==> src/rtl/song_select_ctrl.sv <==
// Song selection front end for the song-name display driver: it debounces the
// panel buttons and runs the browse/play state machine over four stored songs.

module song_select_debounce #(
  parameter int DEB_CYCLES = 2000000
) (
  input  logic clk,
  input  logic rst,
  input  logic i_btn,
  output logic o_ev
);

  localparam int CNT_W = (DEB_CYCLES > 1) ? $clog2(DEB_CYCLES) : 1;
  localparam logic [CNT_W-1:0] CNT_LAST = CNT_W'(DEB_CYCLES - 1);

  logic             r_sync1;
  logic             r_sync2;
  logic             r_stable;
  logic             r_ev;
  logic [CNT_W-1:0] r_count;

  // Accept a new level only after it has disagreed with the stable level for
  // DEB_CYCLES consecutive synchronized samples; only rising levels emit an event.
  always_ff @(posedge clk) begin
    if (rst) begin
      r_sync1  <= 1'b0;
      r_sync2  <= 1'b0;
      r_stable <= 1'b0;
      r_ev     <= 1'b0;
      r_count  <= '0;
    end else begin
      r_sync1 <= i_btn;
      r_sync2 <= r_sync1;
      r_ev    <= 1'b0;
      if (r_sync2 == r_stable) begin
        r_count <= '0;
      end else if (r_count == CNT_LAST) begin
        r_stable <= r_sync2;
        r_count  <= '0;
        r_ev     <= r_sync2;
      end else begin
        r_count <= r_count + CNT_W'(1);
      end
    end
  end

  assign o_ev = r_ev;

endmodule

module song_select_ctrl #(
  parameter int DEB_CYCLES = 2000000
) (
  input  logic       clk,
  input  logic       rst,
  input  logic       btn_mode,
  input  logic       btn_next,
  input  logic       btn_prev,
  input  logic       btn_play,
  input  logic       play_done,
  output logic [4:0] song,
  output logic       play_start,
  output logic       busy
);

  typedef enum logic [1:0] {
    IDLE   = 2'd0,
    SELECT = 2'd1,
    PLAY   = 2'd2
  } state_t;

  state_t     r_state;
  state_t     w_stateNext;
  logic [1:0] r_idx;
  logic [1:0] w_idxNext;
  logic       w_playStartNext;
  logic       w_busyNext;
  logic [4:0] w_songNext;
  logic       w_evMode;
  logic       w_evNext;
  logic       w_evPrev;
  logic       w_evPlay;

  song_select_debounce #(.DEB_CYCLES(DEB_CYCLES)) u_debMode (
    .clk(clk), .rst(rst), .i_btn(btn_mode), .o_ev(w_evMode));
  song_select_debounce #(.DEB_CYCLES(DEB_CYCLES)) u_debNext (
    .clk(clk), .rst(rst), .i_btn(btn_next), .o_ev(w_evNext));
  song_select_debounce #(.DEB_CYCLES(DEB_CYCLES)) u_debPrev (
    .clk(clk), .rst(rst), .i_btn(btn_prev), .o_ev(w_evPrev));
  song_select_debounce #(.DEB_CYCLES(DEB_CYCLES)) u_debPlay (
    .clk(clk), .rst(rst), .i_btn(btn_play), .o_ev(w_evPlay));

  // Outputs are registered from the next-state values so they change on the
  // same edge as the state itself.
  always_ff @(posedge clk) begin
    if (rst) begin
      r_state    <= IDLE;
      r_idx      <= 2'd0;
      song       <= 5'b00000;
      play_start <= 1'b0;
      busy       <= 1'b0;
    end else begin
      r_state    <= w_stateNext;
      r_idx      <= w_idxNext;
      song       <= w_songNext;
      play_start <= w_playStartNext;
      busy       <= w_busyNext;
    end
  end

  // The if/else chain encodes the event priority mode > play > next > prev.
  always_comb begin
    w_stateNext     = r_state;
    w_idxNext       = r_idx;
    w_playStartNext = 1'b0;
    case (r_state)
      IDLE: begin
        if (w_evMode) w_stateNext = SELECT;
      end
      SELECT: begin
        if (w_evMode) begin
          w_stateNext = IDLE;
        end else if (w_evPlay) begin
          w_stateNext     = PLAY;
          w_playStartNext = 1'b1;
        end else if (w_evNext) begin
          w_idxNext = r_idx + 2'd1;
        end else if (w_evPrev) begin
          w_idxNext = r_idx - 2'd1;
        end
      end
      PLAY: begin
        if (play_done) w_stateNext = SELECT;
      end
      default: w_stateNext = IDLE;
    endcase

    w_songNext = 5'b00000;
    if (w_stateNext != IDLE) w_songNext = {1'b1, 4'b0001 << w_idxNext};
    w_busyNext = (w_stateNext == PLAY);
  end

endmodule
==> config.mk <==
export PLATFORM = asap7
export DESIGN_NAME = song_select_ctrl
export DESIGN_NICKNAME = d
export VERILOG_FILES = /design/src/rtl/song_select_ctrl.sv
export SDC_FILE = /design/constraint.sdc
export NUM_CORES = 1
export LEC_CHECK = 0
export ABC_AREA = 0
export BUFFER_PORTS_ARGS = -buffer_cell BUFx2_ASAP7_75t_R
export CAP_MARGIN = 15
export CELL_PAD_IN_SITES_DETAIL_PLACEMENT = 0
export CELL_PAD_IN_SITES_GLOBAL_PLACEMENT = 1
export CORE_AREA = 1 1 12.8 13
export CORNER = TC
export DETAILED_ROUTE_END_ITERATION = 7
export DIE_AREA = 0 0 13.8 14
export GPL_ROUTABILITY_DRIVEN = 0
export GPL_TIMING_DRIVEN = 0
export PLACE_DENSITY_LB_ADDON = 0.1
export REMOVE_ABC_BUFFERS = 1
export SYNTH_ARGS = -nofsm -noshare
export SYNTH_HDL_FRONTEND = slang
export SYNTH_HIERARCHICAL = 1
export SYNTH_MINIMUM_KEEP_SIZE = 0
export SYNTH_SLANG_ARGS = --single-unit
==> constraint.sdc <==
# times in ps, capacitances in fF
create_clock -name clk -period 340 [get_ports clk]
set_clock_uncertainty 20 [all_clocks]
set_input_delay 34 -clock clk [delete_from_list [all_inputs] [get_ports clk]]
set_output_delay 34 -clock clk [all_outputs]
set_load 2 [all_outputs]
==> reports/metrics.csv, run 1 <==
stage,metric,value,unit
cells_and_area,drive_above_1_share,35.8,%
floorplan,rows,44,
timing,hold_viol,0,
global_routing,grt.overflow.total,0,
routing,drt-pass1-iter-count,3,
timing,max_freq,2.99,GHz
global_routing,grt.total_usage,6.41,%
placement,port_buffers,13,
routing,dr_wl_m4,36,um
routing,routedWlPerCell,1.56,um
cts,cts_buffers,9,
synth,synth_ff_type,DFFHQNx1,
cells_and_area,syn_to_final_growth,12.0,%
synth,synth_area_leaders,"DFFHQNx1 47%, AND3x1 7.9%, NAND2x1 5.2%",
synth,ys_async_sr_fraction,0,%
synth,ys_ff_latch,110,
flow_run,drv_cap,0,
cells_and_area,fillCellCount,745,
cts,root_buffer,BUFx4,
placement,place_area,70.8,um2
floorplan,initial_core_util,48.9,%
pwr,irDropWorstVdd,2050,uV
timing,setup_violations,0,
global_routing,grt_pass1_wl,1.66,mm
floorplan,dieHeight,14,um
floorplan,pin_count,14,
routing,drt_wl_total,991,um
cts,clk_path_buf_depth,2,
critical_path,cp-end-kind,register,
cells_and_area,final_cell_mix,"106 x DFFHQNx1, 62 x AND3x1, 41 x INVx1, 41 x NAND2x1, 31 x BUFx2",
timing,period_minus_slack,335,ps
pwr,p_per_area,7570,nW/um2
cells_and_area,final_common_cell,DFFHQNx1,
synth,syn_avg_cell_area,0.140,um2
timing,drv_slew,0,
cts,cts_tree,built,
global_routing,grt_max_degree,19,
synth,syn_inst,489,
min_path,hp-class,input pin to register,
cells_and_area,nets,552,
synth,syn_area,68.4,um2
pwr,p_leak,0.0735,uW
synth,ys_seq_area_share,46.9,%
timing,fin_crit_sh,98.4,%
routing,initialDrtViolationCount,103,
routing,m3RoutedLength,490,um
routing,m2_length,437,um
routing,vias_per_cell,6.76,
critical_path,cp_data_required_time,376,ps
routing,drcViolationCount,0,
pwr,p_total,580,uW
global_routing,grt_pass1_vias,3967,
synth,ys_warn_count,36,
floorplan,dieArea,193,um2
cells_and_area,final_area,76.6,um2
synth,synth_top_cell_by_area,DFFHQNx1,
cts,cts.clk_slew.worst_paths,28,ps
cells_and_area,regArea,32.1,um2
synth,yosysTopAreaCellShare,46.9,%
run_status,status,finished clean,
critical_path,crit_start,u_debPlay/r_count[7],
cts,cts.sink_count,110,
floorplan,core_area,140,um2
cells_and_area,multiInputGateArea,33.9,um2
routing,num_vias,4299,
critical_path,critPathKind,register to register,
critical_path,cp.arrival,371,ps
critical_path,worst-path-max-fanout,5,
critical_path,worstReg2RegStart,u_debPlay/r_count[7],
cts,clock_latency,67,ps
timing,max_slew_margin,64.1,%
floorplan,die_w,13.8,um
routing,highest_layer,M5,
cts,htreeDepth,3,
timing,tightest_slew,115,ps
cells_and_area,antenna_cells,0,
routing,antenna_left,0,
synth,ys_types,28,
critical_path,startpoint_type,register,
placement,hpwl,640,um
min_path,min_from,rst,
## sequential cells by signal (all words and copies together), names as in the netlist, 2 cells and up
name	cells
song	5
u_debPrev/r_count	21
u_debPlay/r_count	21
r_idx	2
u_debNext/r_count	21
u_debMode/r_count	21
## report_power, final
group	switching (uW)	internal [uW]
clock	116	65.8
combinational	7.99	6.71
sequential	1.26	381
total	126	454
## cells in the mapped netlist (4+ instances only)
| library cell | instances |
|---|---|
| DFFHQNx1 | 110 |
| AND2x2 | 25 |
| AND3x1 | 62 |
| BUFx3 | 8 |
| NOR2x1 | 14 |
| AND4x2 | 4 |
| OR5x1 | 17 |
| AND2x4 | 4 |
| INVx1 | 41 |
| OAI21x1 | 29 |
| BUFx2 | 6 |
| AND3x2 | 5 |
| OR3x1 | 19 |
| OR2x2 | 25 |
| OA21x2 | 5 |
| NOR3x1 | 4 |
| OA211x2 | 16 |
| AND4x1 | 4 |
| AND5x1 | 4 |
| XOR2x2 | 13 |
| OR4x1 | 16 |
| XNOR2x2 | 11 |
| NAND2x1 | 41 |
## what timing repair did
action                                  CTS  global route
pin swaps                                 6             5
cloned                                    0             0
endpoints found under the hold margin    10             1
resized for setup                         9             3
hold buffers                             15             1
setup buffers                            12            18
endpoints found under the setup margin   20            16
## path summary, 6_finish.rpt
kind / endpoint / slack (ps) / depth (start not counted)
setup / recovery: u_debPlay/r_count[17] / 5 / 5
hold / removal: song[4] / 11 / 2
setup reg to reg: u_debPlay/r_count[17] / 5 / 5
hold reg to reg: u_debPrev/r_sync2 / 29 / 1
## layer usage
layer	track usage, %	vias to the layer above
M7	0	-
M6	0	0
M5	2.54	0
M4	1.55	24
M3	12.9	130
M2	14.3	2348
M1	-	1797
## cell families (layout without fill, tap and decap cells)
kind of cell	after synthesis	after routing	synth area share, %
xor+xnor	24	24	5.63
compound gates	54	54	9.10
buf+inv	56	115	4.37
simple gates	245	245	34.0
flops	110	110	46.9
## cell type report
class / count / share of cell area [%]
clock buffers: 13 / 1.69
clock inverters: 1 / 0.0952
inverters: 42 / 2.42
multi-input cells: 323 / 44.3
flip-flops and latches: 110 / 42.0
well taps: 88 / 3.35
repair buffers: 59 / 6.19
## worst max-delay path: stages (launching register included)
cell and delay, ps:
DFFHQNx2 68, OR5x1 61, OR4x1 56, OR5x1 62, XOR2x2 40, AND2x4 18
## stage by stage
stage	TNS, ps	instances	worst slack, ps	util (%)	hold slack (ps)
floorplan	0	475	9.14	-	9.50
global placement	-244	576	-17.4	50.6	29.4
detailed placement	-247	576	-19.3	50.6	29.4
CTS	-96.9	617	-14.3	53.3	0.286
global route	-0.131	636	-0.131	54.8	8.26
finish	0	636	5.31	54.8	11.4
Power figures use the tool's default switching activity.
==> run 2, diff against run 1 <==
--- a/config.mk
+++ b/config.mk
@@ -10,10 +10,10 @@
 export CAP_MARGIN = 15
 export CELL_PAD_IN_SITES_DETAIL_PLACEMENT = 0
 export CELL_PAD_IN_SITES_GLOBAL_PLACEMENT = 1
-export CORE_AREA = 1 1 12.8 13
+export CORE_AREA = 1 1 11.8 14.2
 export CORNER = TC
 export DETAILED_ROUTE_END_ITERATION = 7
-export DIE_AREA = 0 0 13.8 14
+export DIE_AREA = 0 0 12.8 15.2
 export GPL_ROUTABILITY_DRIVEN = 0
 export GPL_TIMING_DRIVEN = 0
 export PLACE_DENSITY_LB_ADDON = 0.1
==> run 2 against run 1 <==
Compared with the run above:
- register-to-register slack better by 2 ps
- final area is 2.4% higher
- non-clock buffer count is 3 higher
- utilization is 1.6 points higher
- largest cell class unchanged
- highest routed layer unchanged
==> reports/metrics.csv, run 2 (synthesis results as in run 1) <==
stage,metric,value,unit,change
cts,cts_buffers,9,,unchanged
global_routing,grt_pass1_wl,1.72,mm,+4.0%
critical_path,crit_top_cell,OR5x1,,
pwr,power_frac_seq,58.9,%,-7.1 points
critical_path,critPathKind,register to register,,
critical_path,worst-path-max-fanout,5,,unchanged
cts,cts_tree,built,,
critical_path,cp_data_required_time,377,ps,about the same
timing,setup_violations,0,,unchanged
timing,period_minus_slack,332,ps,-2.28 ps
global_routing,grt.total_usage,6.56,%,+0.14 points
floorplan,initial_core_util,49.1,%,+0.20 points
flow_run,drv_cap,0,,unchanged
global_routing,grt_pass1_vias,4196,,+5.8%
cells_and_area,nets,555,,+0.54%
critical_path,crit_slowest_cell,DFFHQNx1,,
cells_and_area,final_cell_mix,"106 x DFFHQNx1, 62 x AND3x1, 41 x INVx1, 41 x NAND2x1, 34 x BUFx3",,
routing,drt_wl_total,988,um,-0.30%
cells_and_area,antenna_cells,0,,unchanged
routing,vias_per_cell,6.49,,-4.0%
timing,tightest_slew,131,ps,+16.0 ps
pwr,p_leak,0.0758,uW,+3.1%
placement,port_buffers,13,,unchanged
timing,fin_crit_sh,97.8,%,-0.67 points
cts,cts.clk_slew.worst_paths,35,ps,+6 ps
routing,num_vias,4213,,-2.0%
pwr,irDropWorstVdd,3570,uV,+74%
timing,hold_viol,0,,unchanged
floorplan,dieArea,195,um2,+0.70%
placement,pre_cts_ws,-19.5,ps,-0.193 ps
timing,fin_ws,7.59,ps,+2.28 ps
critical_path,cp.arrival,369,ps,about the same
pwr,p_switching,145,uW,+16%
global_routing,grt.overflow.total,0,,unchanged
floorplan,dieHeight,15.2,um,+8.6%
critical_path,startpoint_type,register,,
cts,clock_latency,69,ps,+2 ps
timing,max_slew_margin,59.1,%,-5.0 points
critical_path,critical_path.top_delay_family,simple AND/OR/NAND/NOR gates,,
critical_path,cp-end-kind,register,,
cts,cts.sink_count,110,,unchanged
cells_and_area,final_common_cell,DFFHQNx1,,
min_path,hp-class,input pin to register,,
timing,fin_tns_setup,0,ps,unchanged
routing,drcViolationCount,0,,unchanged
critical_path,max_stage_delay,65,ps,-2 ps
routing,routedWlPerCell,1.52,um,-2.3%
routing,initialDrtViolationCount,116,,+13%
pwr,clkPwrFrac,38.9,%,+7.5 points
floorplan,pin_count,14,,unchanged
pwr,p_comb_share,2.3,%,-0.2 points
pwr,p_per_area,8280,nW/um2,+9.4%
pwr,swShare,22.4,%,+0.73 points
floorplan,die_w,12.8,um,-7.2%
pwr,p_total,649,uW,+12%
floorplan,core_area,139,um2,-0.42%
routing,drt-pass1-iter-count,4,,+1
cts,root_buffer,BUFx4,,
floorplan,rows,48,,+9.1%
timing,max_freq,3.01,GHz,+0.69%
cells_and_area,syn_to_final_growth,14.7,%,
cts,clk_path_buf_depth,2,,unchanged
timing,drv_slew,0,,unchanged
global_routing,grt_max_degree,20,,+1
critical_path,path_cells,OR5x1 -> OR4x1 -> OR5x1 -> XOR2x2 -> AND2x4,,
timing,rsz0062_at_grt,false,,
run_status,status,finished clean,,
routing,antenna_left,0,,unchanged
cts,htreeDepth,3,,unchanged
placement,hpwl,656,um,+2.5%
cells_and_area,utilization,56.3,%,+1.6 points
cells_and_area,drive_above_1_share,36.3,%,+0.58 points
critical_path,worstPathBufferInverterCount,0,,unchanged
pwr,p_int,504,uW,+11%
run 2: what timing repair did:
item,CTS,global route
gates cloned,0,0
pin swaps,6,7
endpoints found under the setup margin,20,8
hold endpoints to repair,10,0
setup buffers,17,17
resized for setup,10,2
hold buffers,15,0
run 2: layout make-up:
type                       instances  area (um2)
timing repair buffer              62        5.02
clock buffer                      11        1.79
clock inverter                     5       0.919
multi-input combinational        323        33.9
inverter                          42        1.85
tap                               96        2.80
sequential                       110        32.1
fill                             743        60.8
run 2: final timing paths:
kind | start | endpoint | slack, ps | cells past startpoint
hold / removal | play_done | busy | 9 | 5
setup reg to reg | u_debPlay/r_count[10] | u_debPlay/r_count[17] | 8 | 5
setup / recovery | u_debPlay/r_count[10] | u_debPlay/r_count[17] | 8 | 5
hold reg to reg | u_debPrev/r_sync1 | u_debPrev/r_sync2 | 29 | 1
run 2: routing by layer:
layer / vias up / track usage [%] / wire, um
M3: 86 / 14.1 / 517
M6: 0 / 0 / 0
M5: 0 / 2.55 / 21
M1: 1805 / - / -
M7: - / 0 / 0
M2: 2303 / 13.7 / 416
M4: 19 / 1.47 / 32
run 2: stage by stage:
stage | instances | hold slack (ps) | area, um2
3_5_place_dp | 584 | 29.2 | 71.0
4_1_cts | 632 | 5.58 | 76.9
2_1_floorplan | 475 | 9.50 | 67.3
3_3_place_gp | 584 | 29.1 | 71.0
5_1_grt | 649 | 4.28 | 78.4
6_report | 649 | 8.81 | 78.4
run 2: worst min-delay path, delay by kind of cell:
| kind | cells | cell delay [ps] |
|---|---|---|
| buffers and inverters | 3 | 47 |
| and+or+nand+nor | 1 | 9 |
| AOI/OAI and AO/OA | 1 | 24 |
run 2: power groups by stage:
stage                     Sequential [uW]  Clock (uW)  Combinational [uW]
final                                 382         252                14.7
after global routing                  382         267                15.8
after CTS                             382         257                14.8
after detailed placement              400           0                9.99
after global placement                400           0                9.94
after floorplan                       400           0                6.31
